**src/rtl/m2_filler_multi.sv**
```systemverilog
// m2_filler_multi
//   Test-word filler for the frame buffer reader. On every word request the
//   read pointer is compared against CH configured slot addresses. A hit on
//   an armed channel emits that channel's test word (constant, up-count,
//   down-count, or down-count gated by odd groups) and disarms the channel,
//   so a pointer dwelling on a slot produces one word per dwell. Any request
//   outside all slots emits the idle fill word and re-arms every channel.
//
// Ports
//   clk          in   system clock, rising edge
//   reset        in   synchronous active-high reset
//   bufGetWord   in   word request
//   bufRdPointer in   buffer read address (PTR_W bits)
//   grpOddity    in   group counter, bit 0 = odd group
//   cntClear     in   synchronous clear of all channel counters
//   dataWord     out  registered output word (CNT_W+2 bits)
//   dataStrobe   out  one-cycle pulse when a slot word is loaded
module m2_filler_multi #(
  parameter int                     CH        = 4,
  parameter int                     PTR_W     = 8,
  parameter int                     CNT_W     = 10,
  parameter logic [CH*PTR_W-1:0]    SLOT_ADDR = {8'd8, 8'd64, 8'd0, 8'd128},
  parameter logic [CH*2-1:0]        SLOT_MODE = {2'd3, 2'd1, 2'd0, 2'd0},
  parameter logic [CNT_W-1:0]       CONST_VAL = CNT_W'(110),
  parameter logic [CNT_W+1:0]       FILL_WORD = (CNT_W+2)'(12'h002)
) (
  input  logic               clk,
  input  logic               reset,
  input  logic               bufGetWord,
  input  logic [PTR_W-1:0]   bufRdPointer,
  input  logic [4:0]         grpOddity,
  input  logic               cntClear,
  output logic [CNT_W+1:0]   dataWord,
  output logic               dataStrobe
);

  localparam int WORD_W = CNT_W + 2;
  localparam int SEL_W  = (CH > 1) ? $clog2(CH) : 1;

  logic [CH-1:0]     match;
  logic [CNT_W-1:0]  cnt_q [CH];
  logic [CNT_W-1:0]  cnt_d [CH];
  logic [CH-1:0]     armed_q, armed_d;
  logic [WORD_W-1:0] word_q, word_d;
  logic              strobe_q, strobe_d;

  logic              hit;
  logic [SEL_W-1:0]  sel;
  logic [1:0]        mode;
  logic [CNT_W-1:0]  cur;

  // Only the odd/even bit of the group counter matters here.
  logic unused_grp;
  assign unused_grp = ^grpOddity[4:1];

  genvar gi;
  generate
    for (gi = 0; gi < CH; gi++) begin : g_match
      assign match[gi] = (bufRdPointer == SLOT_ADDR[gi*PTR_W +: PTR_W]);
    end
  endgenerate

  always_comb begin
    cnt_d    = cnt_q;
    armed_d  = armed_q;
    word_d   = word_q;
    strobe_d = 1'b0;
    hit      = 1'b0;
    sel      = '0;

    // Scan from the top so the lowest matching channel ends up selected.
    for (int k = CH - 1; k >= 0; k--) begin
      if (match[k]) begin
        hit = 1'b1;
        sel = SEL_W'(k);
      end
    end

    mode = SLOT_MODE[sel*2 +: 2];
    cur  = cnt_q[sel];

    if (bufGetWord) begin
      if (!hit) begin
        word_d  = FILL_WORD;
        armed_d = '1;
      end else if (armed_q[sel]) begin
        armed_d[sel] = 1'b0;
        case (mode)
          2'd0: begin
            word_d   = {1'b0, CONST_VAL, 1'b0};
            strobe_d = 1'b1;
          end
          2'd1: begin
            word_d       = {1'b0, cur, 1'b0};
            cnt_d[sel]   = cur + CNT_W'(1);
            strobe_d     = 1'b1;
          end
          2'd2: begin
            word_d       = {1'b0, cur, 1'b0};
            cnt_d[sel]   = cur - CNT_W'(1);
            strobe_d     = 1'b1;
          end
          default: begin
            // Odd-group channel: counts down on odd groups only; even
            // groups consume the dwell with the fill word.
            if (grpOddity[0]) begin
              word_d     = {1'b0, cur, 1'b0};
              cnt_d[sel] = cur - CNT_W'(1);
              strobe_d   = 1'b1;
            end else begin
              word_d     = FILL_WORD;
            end
          end
        endcase
      end
    end

    // Clear wins over any step taken this cycle; the emitted word above
    // already carries the pre-clear value.
    if (cntClear) begin
      for (int k = 0; k < CH; k++) begin
        cnt_d[k] = '0;
      end
    end
  end

  always_ff @(posedge clk) begin
    if (reset) begin
      word_q   <= '0;
      strobe_q <= 1'b0;
      armed_q  <= '1;
      for (int k = 0; k < CH; k++) begin
        cnt_q[k] <= '0;
      end
    end else begin
      word_q   <= word_d;
      strobe_q <= strobe_d;
      armed_q  <= armed_d;
      for (int k = 0; k < CH; k++) begin
        cnt_q[k] <= cnt_d[k];
      end
    end
  end

  assign dataWord   = word_q;
  assign dataStrobe = strobe_q;

endmodule

```
**config.mk**
```make
export PLATFORM = asap7
export DESIGN_NAME = m2_filler_multi
export DESIGN_NICKNAME = d
export VERILOG_FILES = /design/src/rtl/m2_filler_multi.sv
export SDC_FILE = /design/constraint.sdc
export NUM_CORES = 1
export LEC_CHECK = 0
export BUFFER_PORTS_ARGS = -buffer_cell BUFx2_ASAP7_75t_R
export CORE_ASPECT_RATIO = 0.75
export CORE_UTILIZATION = 40
export CORNER = WC
export DETAILED_ROUTE_END_ITERATION = 8
export PLACE_DENSITY_LB_ADDON = 0.12
export SYNTH_ARGS = -nofsm -noshare
export SYNTH_HDL_FRONTEND = slang
export SYNTH_SLANG_ARGS = --single-unit
```
**constraint.sdc**
```tcl
# times in ps, capacitances in fF
create_clock -name clk -period 975 [get_ports clk]
set_clock_uncertainty 15 [all_clocks]
set_input_delay 195 -clock clk [delete_from_list [all_inputs] [get_ports clk]]
set_output_delay 195 -clock clk [all_outputs]
set_load 0.5 [all_outputs]
```
==> metrics.csv, run 1 <==
stage,metric,value,unit
outcome,outcome,completed,
final_layout,final_cell_mix,"37 x DFFHQNx1, 32 x INVx1, 31 x BUFx2",
sta,fin_crit_sh,75.5,%
worst_setup_path,worst_path_max_delay_cell,OR4x1,
route,drc,0,
placed_design,hpwl,466,µm
floorplanning,die_h,9.94,µm
power,power_leakage,468,nW
final_layout,fin_nets,299,
route,routed_wl,638,µm
clock_network,htreeDepth,2,
final_layout,fill_cells,449,
floorplanning,ios,30,
clock_network,clk_pin_slew_worst_paths,57,ps
route,vias,2378,
global_route,grt_pass1_wl,1.02,mm
clock_network,cts_buffer_depth,2,
floorplanning,fp-row-count,29,
worst_setup_path,crit_arrival,778,ps
final_layout,final_common_cell,DFFHQNx1,
route,drt_first_pass_iters,3,
clock_network,cts_tree,done,
worst_setup_path,path_cells,BUFx2 > OR4x1 > OR4x1 > NAND2x1 > AO211x2 > OR4x1 > OR3x1 > XNOR2x1 > OA211x2,
sta,worst_pin_slew,270,ps
clock_network,cts_setup_buffers,0,
sta,tns,0,ps
clock_network,cts_sinks,37,
floorplanning,start_util,40.7,%
yosys,syn_inst,276,
clock_network,cts_buffers,5,
final_layout,syn2layout_area_growth,7.38,%
global_route,grt_max_degree,20,
yosys,synthDistinctLibCells,29,
floorplanning,die_area,125,µm²
worst_hold_path,hold_class,flip-flop to flip-flop,
route,drtIter0Drc,31,
sta,layout_min_cycle_time,736,ps
worst_setup_path,critPathBufInv,1,
run,cap_violations,0,
route,wire_per_inst,1.87,µm
worst_setup_path,crit_top_cell,OR4x1,
power,vdd_drop_max,0.884,mV
sta,slew_violations,0,
placed_design,pre_cts_ws,166,ps
sta,rsz0062_at_grt,false,
clock_network,root_buffer,BUFx2,
placed_design,numPortBuffers,23,
global_route,grt_pass1_vias,2154,
yosys,syn-cell-area,33.6,µm²
power,powerDensity,1890,nW/µm²
power,total_power,0.0681,mW
worst_setup_path,cp-start-kind,primary input,
floorplanning,core,82.4,µm²
sta,slew_headroom,15.8,%
yosys,yosys_warnings,1,
worst_setup_path,rr_startpoint,cnt_q[12]$_SDFFE_PP0P_,
sta,setup_viol_count_final,0,
sta,max_freq,1360,MHz
global_route,grt-ovfl-total,0,
final_layout,final_util,43.7,%
clock_network,holdBufCountCts,0,
route,detail-route-antenna-nets,0,
worst_setup_path,critPathKind,primary input to flip-flop,
sta,whs,60.6,ps
placed_design,place.gp.congestion,0.518,
final_layout,antenna_cells,0,
worst_hold_path,hold_path.startpoint,armed_q[2]$_SDFFE_PP1P_,
floorplanning,die_w,12.6,µm
global_route,track_usage,6.35,%
worst_setup_path,startpoint,bufRdPointer[1],
worst_setup_path,required,1017,ps
final_layout,drive_above_1_share,35.0,%
worst_setup_path,critPathCaptureType,flip-flop,
worst_setup_path,cp_max_fo,10,
sta,hold_viol_final,0,
worst_setup_path,max_stage_delay,110,ps
route,viasPerCell,6.97,
sta,fin_ws,239,ps
clock_network,insertion_delay,80,ps
yosys,avgSynthCellArea,0.122,µm²
yosys,ys_seq_elements,37,
yosys,seq_area_frac_synth,32.1,%
clock_network,ctsResizeCount,0,
worst_setup_path,crit_family,simple AND/OR/NAND/NOR gates,
[routing by layer]
| metal | wire [µm] | track usage, % |
|---|---|---|
| M2 | 295 | 15.4 |
| M7 | 0 | 0 |
| M3 | 293 | 12.1 |
| M6 | 0 | 0 |
| M4 | 38 | 2.29 |
| M5 | 11 | 1.07 |
[metrics by stage]
| stage | cells | cell area [µm²] |
|---|---|---|
| final | 341 | 36.1 |
| after global routing | 341 | 36.1 |
| after CTS | 341 | 36.1 |
| after detailed placement | 333 | 35.1 |
| after global placement | 333 | 35.1 |
| after floorplan | 277 | 33.6 |
[where the power goes]
group          leakage [nW]  total [mW]  switching, mW  internal [mW]
logic                   353     0.00552        0.00304        0.00213
registers              97.3      0.0359       0.000228         0.0356
clock network          17.6      0.0267         0.0127         0.0140
[flip-flops by register name (all words and copies together), names as in the netlist]
register,cells
cnt_q,22
armed_q,4
dataStrobe,1
dataWord,10
[cells by family (layout without fill, tap and decap cells)]
kind of cell / Yosys count / after routing / synth area share [%]
buffers and inverters: 60 / 66 / 10.5
AO/OA/AOI/OAI: 71 / 71 / 25.3
flip-flops: 37 / 37 / 32.1
other: 1 / 2 / 0.130
AND/OR/NAND/NOR: 92 / 92 / 24.7
XOR/XNOR: 15 / 15 / 7.25
[Yosys cell counts]
cell	n	area share (%)
OR2x2	4	1.0
XNOR2x2	13	6.2
AO211x2	1	0.69
TIELOx1	1	0.13
AO21x1	8	2.1
NOR2x1	6	1.6
OR4x1	7	2.1
OA211x2	24	8.3
AO221x1	1	0.43
AND2x2	14	3.6
AOI211x1	5	2.6
OA21x2	9	2.7
OAI21x1	7	2.4
BUFx6f	1	0.43
AOI22x1	1	0.43
AO22x1	1	0.39
AND3x1	16	4.2
NAND2x1	26	6.8
AO32x1	1	0.35
BUFx2	25	5.4
AOI221x1	1	0.61
OR3x1	13	3.4
OR5x1	4	1.4
AND4x1	2	0.61
XNOR2x1	2	1.0
BUFx3	2	0.52
AOI21x1	12	4.2
DFFHQNx1	37	32
INVx1	32	4.2
[area by class of cell]
| type | count | area (µm²) | area share [%] |
|---|---|---|---|
| Inverter | 32 | 1.40 | 3.88 |
| Clock inverter | 1 | 0.0729 | 0.202 |
| Tie cell | 2 | 0.0875 | 0.243 |
| Sequential cell | 37 | 10.8 | 29.9 |
| Timing Repair Buffer | 26 | 1.90 | 5.25 |
| Clock buffer | 7 | 0.919 | 2.55 |
| Multi-Input combinational cell | 178 | 19.2 | 53.3 |
| Tap cell | 58 | 1.69 | 4.69 |
[worst paths after layout]
check | end | slack (ps) | cells after the start
setup reg to reg | cnt_q[19]$_SDFFE_PP0P_ | 435 | 7
hold reg to reg | armed_q[2]$_SDFFE_PP1P_ | 61 | 1
hold / removal | armed_q[2]$_SDFFE_PP1P_ | 61 | 1
setup / recovery | cnt_q[8]$_SDFFE_PP0P_ | 239 | 9
Note: power is estimated with default switching activity, not from simulation.
==> run 2: changes to the inputs <==
clock period = 620 ps   (was 975 ps; I/O delays follow)
==> run 2 against run 1 <==
  * Sequential share of layout area down 3.0 points
  * Critical path type unchanged
  * Total power up 70%
  * Final cell count up 13%
  * Non-clock buffer count up 44
  * Largest cell class unchanged
  * Register-to-register slack worse by 300 ps
  * Hold slack worse by 4.2 ps
  * Critical endpoint is now cnt_q[9]$_SDFFE_PP0P_
  * Largest power group unchanged
==> metrics.csv, run 2 (synthesis results as in run 1) <==
stage,metric,value,unit
global_route,grt_pass1_vias,2240,
sta,slew_headroom,46.3,%
sta,fin_ws,61.8,ps
power,vdd_drop_max,1.28,mV
placed_design,hpwl,517,µm
final_layout,final_cell_mix,"65 x BUFx2, 37 x DFFHQNx1, 32 x INVx1",
worst_hold_path,holdPathStages,2,
route,wire_per_inst,1.73,µm
clock_network,ctsResizeCount,0,
final_layout,syn2layout_area_growth,19.4,%
clock_network,cts_buffer_depth,2,
route,drc,0,
clock_network,holdBufCountCts,0,
final_layout,largest_reg_flops,22,
route,wl_m4,49,µm
clock_network,cts_setup_buffers,0,
clock_network,htreeDepth,2,
route,drt_first_pass_iters,3,
floorplanning,start_util,40.7,%
route,drt-m2-wl,338,µm
power,switching_share,21.8,%
worst_setup_path,path_cells,BUFx2 > OR4x1 > BUFx2 > OR3x1 > AND4x1 > AO211x2 > OR4x1 > OR4x1 > XNOR2x1 > OA211x2,
global_route,track_usage,6.63,%
floorplanning,die_area,125,µm²
route,vias,2510,
power,power.internal,0.0902,mW
worst_setup_path,path_depth,10,
sta,worst_pin_slew,172,ps
global_route,grt_max_degree,20,
outcome,outcome,completed,
worst_setup_path,max_stage_delay,82,ps
floorplanning,die_h,9.94,µm
floorplanning,ios,30,
final_layout,fin_nets,343,
sta,max_freq,1790,MHz
sta,fin_crit_sh,90.0,%
placed_design,pre_cts_ws,-22.8,ps
sta,layout_min_cycle_time,558,ps
sta,hold_viol_final,0,
power,clkPwrFrac,42.7,%
worst_setup_path,worst_path_max_delay_cell,OR4x1,
worst_setup_path,crit_arrival,620,ps
route,wl_m3,262,µm
final_layout,drive_above_1_share,44.6,%
worst_setup_path,critPathKind,primary input to flip-flop,
sta,setup_viol_count_final,0,
power,p_sw,0.0253,mW
route,detail-route-antenna-nets,0,
placed_design,placed_cells,377,
power,seq_power_share,48.6,%
sta,whs,56.5,ps
clock_network,cts_sinks,37,
route,viasPerCell,6.52,
route,routed_wl,666,µm
power,powerDensity,2890,nW/µm²
clock_network,insertion_delay,80,ps
worst_setup_path,crit_family,simple AND/OR/NAND/NOR gates,
global_route,grt-ovfl-total,0,
power,power_leakage,574,nW
final_layout,regMostFlops,cnt_q,
clock_network,cts_tree,done,
placed_design,place.gp.congestion,0.548,
power,total_power,0.116,mW
clock_network,root_buffer,BUFx2,
worst_setup_path,cp-start-kind,primary input,
final_layout,final_common_cell,BUFx2,
route,top_layer,M5,
floorplanning,fp-row-count,29,
final_layout,final_util,48.6,%
run,cap_violations,0,
final_layout,finalNonFillerCells,385,
worst_setup_path,cp_max_fo,6,
sta,rsz0062_at_grt,false,
clock_network,clk_pin_slew_worst_paths,61,ps
global_route,grt_pass1_wl,1.07,mm
worst_setup_path,critPathCaptureType,flip-flop,
worst_hold_path,hold_class,primary input to flip-flop,
floorplanning,die_w,12.6,µm
placed_design,numPortBuffers,23,
worst_setup_path,critPathBufInv,2,
clock_network,cts_buffers,5,
route,drtIter0Drc,54,
final_layout,fill_cells,452,
final_layout,antenna_cells,0,
worst_setup_path,reg2reg_depth,8,
worst_setup_path,required,682,ps
power,p_comb_share,8.8,%
worst_setup_path,crit_top_cell,OR4x1,
sta,slew_violations,0,
floorplanning,core,82.4,µm²
## run 2: cell types whose count changed in the layout (fill, tap and decap cells not counted), sizes merged
| cell | change |
|---|---|
| BUF | +45 |
| INV | -1 |
## run 2: routing by layer
| layer | vias up | track usage, % |
|---|---|---|
| M3 | 106 | 10.8 |
| M4 | 15 | 1.94 |
| M1 | 1030 | - |
| M7 | - | 0 |
| M5 | 0 | 1.74 |
| M2 | 1359 | 18.0 |
| M6 | 0 | 0 |
## run 2: final timing paths
check	start	to	slack, ps
setup / recovery	bufRdPointer[5]	cnt_q[9]$_SDFFE_PP0P_	62
hold / removal	reset	dataWord[4]$_SDFFE_PP0P_	56
setup reg to reg	cnt_q[0]$_SDFFE_PP0P_	cnt_q[9]$_SDFFE_PP0P_	140
hold reg to reg	armed_q[2]$_SDFFE_PP1P_	armed_q[2]$_SDFFE_PP1P_	61
## run 2: worst register-to-register path: cells and delay by family (launching register included)
family / cells / stage delay, ps
and+or+nand+nor: 3 / 204
AOI/OAI and AO/OA: 3 / 124
DFF: 1 / 84
xor gates and xnor gates: 1 / 34
buffers and inverters: 1 / 20
## run 2: stage by stage
stage                     cell area [µm²]  setup TNS (ps)
after floorplan                      33.9           -62.4
after global placement               38.9            -221
after detailed placement             38.9            -237
after CTS                            40.1               0
after global routing                 40.1               0
final                                40.1               0
## run 2: power by group through the flow
stage / clock [mW] / combinational [mW] / sequential [mW]
5_1_grt: 0.0516 / 0.0107 / 0.0565
3_3_place_gp: 0 / 0.0102 / 0.0588
6_report: 0.0495 / 0.0102 / 0.0564
4_1_cts: 0.0499 / 0.0102 / 0.0564
3_5_place_dp: 0 / 0.0102 / 0.0588
2_1_floorplan: 0 / 0.00616 / 0.0587
## run 2: cell type report
type / count / area, µm² / share of cell area (%)
Tap cell: 58 / 1.69 / 4.22
Sequential cell: 37 / 10.8 / 26.9
Tie cell: 2 / 0.0875 / 0.218
Timing Repair Buffer: 70 / 5.51 / 13.7
Multi-Input combinational cell: 178 / 19.4 / 48.4
Inverter: 32 / 1.40 / 3.49
Clock buffer: 8 / 1.21 / 3.02
==> run 3: changes to the inputs <==
CTS_BUF_LIST = BUFx8_ASAP7_75t_R   (was unset)
clock period = 510 ps   (was 620 ps; I/O delays follow)
==> run 3 against run 2 <==
  * The run now ends with setup timing unresolved
  * Final cell count is 7.0% higher
  * Total power grew 21%
  * Non-clock buffer count is 26 higher
  * Critical path depth did not move
  * Hold slack lost 1.9 ps
  * Highest routed layer unchanged
==> metrics.csv, run 3 (synthesis results as in run 1) <==
stage,metric,value,unit
run,cap_violations,0,
floorplanning,die_area,125,µm²
power,power_leakage,673,nW
floorplanning,core,82.4,µm²
sta,fin_crit_sh,105,%
worst_setup_path,critPathBufInv,2,
route,detail-route-antenna-nets,0,
final_layout,fill_cells,454,
placed_design,numPortBuffers,23,
clock_network,cts_tree,done,
floorplanning,fp-row-count,29,
worst_setup_path,crit_arrival,580,ps
floorplanning,die_h,9.94,µm
route,drt_first_pass_iters,3,
worst_setup_path,required,556,ps
power,vdd_drop_max,2.17,mV
final_layout,syn2layout_area_growth,30.0,%
route,vias,2622,
route,drtIter0Drc,43,
route,viasPerCell,6.36,
worst_setup_path,crit_family,simple AND/OR/NAND/NOR gates,
sta,worst_pin_slew,164,ps
worst_setup_path,critPathKind,primary input to flip-flop,
final_layout,largest_reg_flops,22,
worst_hold_path,hold_class,primary input to flip-flop,
worst_setup_path,worst_path_max_delay_cell,OR4x1,
sta,rsz0062_at_grt,true,
worst_setup_path,cp-start-kind,primary input,
floorplanning,ios,30,
route,wire_per_inst,1.70,µm
final_layout,design_area,43.7,µm²
final_layout,fin_nets,370,
clock_network,clk_pin_slew_worst_paths,27,ps
floorplanning,die_w,12.6,µm
clock_network,cts_buffers,5,
final_layout,regMostFlops,cnt_q,
final_layout,antenna_cells,0,
clock_network,htreeDepth,2,
placed_design,hpwl,530,µm
final_layout,final_cell_mix,"64 x BUFx2, 37 x DFFHQNx1, 32 x INVx1",
outcome,outcome,"finished, violations left",
power,powerDensity,3210,nW/µm²
sta,setup_viol_count_final,11,
sta,hold_viol_final,0,
placed_design,place.gp.congestion,0.556,
sta,tns,-121,ps
worst_setup_path,path_cells,BUFx12f > OR4x1 > BUFx3 > OR3x1 > AND4x1 > AO211x2 > OR4x1 > OR4x1 > XNOR2x1 > OA211x2,
clock_network,holdBufCountCts,0,
route,routed_wl,701,µm
sta,slew_headroom,48.8,%
clock_network,cts_sinks,37,
global_route,grt-ovfl-total,0,
worst_setup_path,critPathCaptureType,flip-flop,
worst_setup_path,cp_max_fo,5,
final_layout,drive_above_1_share,49.7,%
outcome,violations,setup timing,
final_layout,final_common_cell,BUFx2,
sta,slew_violations,0,
worst_setup_path,crit_top_cell,OR4x1,
floorplanning,start_util,40.7,%
final_layout,register_area,10.8,µm²
sta,fin_ws,-23.5,ps
clock_network,root_buffer,BUFx8,
global_route,track_usage,6.86,%
route,drc,0,
final_layout,multi_input_comb_area,19.9,µm²
placed_design,placed_area,40.2,µm²
power,total_power,0.140,mW
clock_network,cts_buffer_depth,2,
sta,max_freq,1870,MHz
worst_setup_path,max_stage_delay,81,ps
sta,layout_min_cycle_time,533,ps
global_route,grt_pass1_vias,2294,
global_route,grt_max_degree,20,
global_route,grt_pass1_wl,1.10,mm
clock_network,insertion_delay,69,ps
## run 3: changes by cell type in the layout (fill, tap and decap cells not counted), moves of 2 or more
cell / change
AND2x2: -3
BUFx8: +5
BUFx3: +13
AND2x4: +3
BUFx12f: +4
AO21x2: +2
BUFx6f: +4
BUFx10: -2
BUFx4f: +2
## run 3: final timing paths
path	startpoint	end	slack, ps	depth (start not counted)
min reg2reg	armed_q[2]$_SDFFE_PP1P_	armed_q[2]$_SDFFE_PP1P_	62	1
max reg2reg	cnt_q[0]$_SDFFE_PP0P_	cnt_q[9]$_SDFFE_PP0P_	37	8
max	bufRdPointer[4]	cnt_q[9]$_SDFFE_PP0P_	-23	10
min	reset	dataWord[4]$_SDFFE_PP0P_	55	2
## run 3: routing by layer
| layer | vias to the layer above | GRT usage [%] | part of all wire, % | wire [µm] |
|---|---|---|---|---|
| M1 | 1085 | - | - | - |
| M2 | 1438 | 18.3 | 52 | 363 |
| M3 | 78 | 11.3 | 41 | 289 |
| M4 | 21 | 2.01 | 4.3 | 30 |
| M5 | 0 | 2.07 | 2.6 | 18 |
| M6 | 0 | 0 | 0 | 0 |
| M7 | - | 0 | 0 | 0 |
## run 3: through the flow
| stage | std cells | utilization (%) | worst slack, ps | hold slack, ps |
|---|---|---|---|---|
| 3_3_place_gp | 391 | 48.7 | -101 | 61.7 |
| 4_1_cts | 404 | 51.7 | -20.6 | 56.1 |
| 2_1_floorplan | 277 | - | -110 | 58.7 |
| 6_report | 412 | 53.0 | -23.5 | 54.6 |
| 3_5_place_dp | 391 | 48.7 | -106 | 61.8 |
| 5_1_grt | 412 | 53.0 | -28.3 | 55.0 |
## run 3: cell type report
type	instances	area share [%]
Multi-Input combinational cell	179	45.5
Sequential cell	37	24.7
Timing Repair Buffer	96	19.9
Tap cell	58	3.87
Inverter	32	3.21
Clock buffer	5	2.00
Clock inverter	3	0.601
Tie cell	2	0.200
## run 3: power breakdown
group          total (mW)  internal, mW  switching [mW]  leakage [nW]
logic              0.0157       0.00840         0.00672           555
registers          0.0691        0.0686        0.000437          97.3
clock network      0.0553        0.0285          0.0267          20.7
total               0.140         0.105          0.0339           673
## run 3: timing repair
action	CTS	global route
cloned	0	1
pin swaps	19	16
gates resized for setup	29	13
setup buffers	5	7
endpoints found under the setup margin	26	21
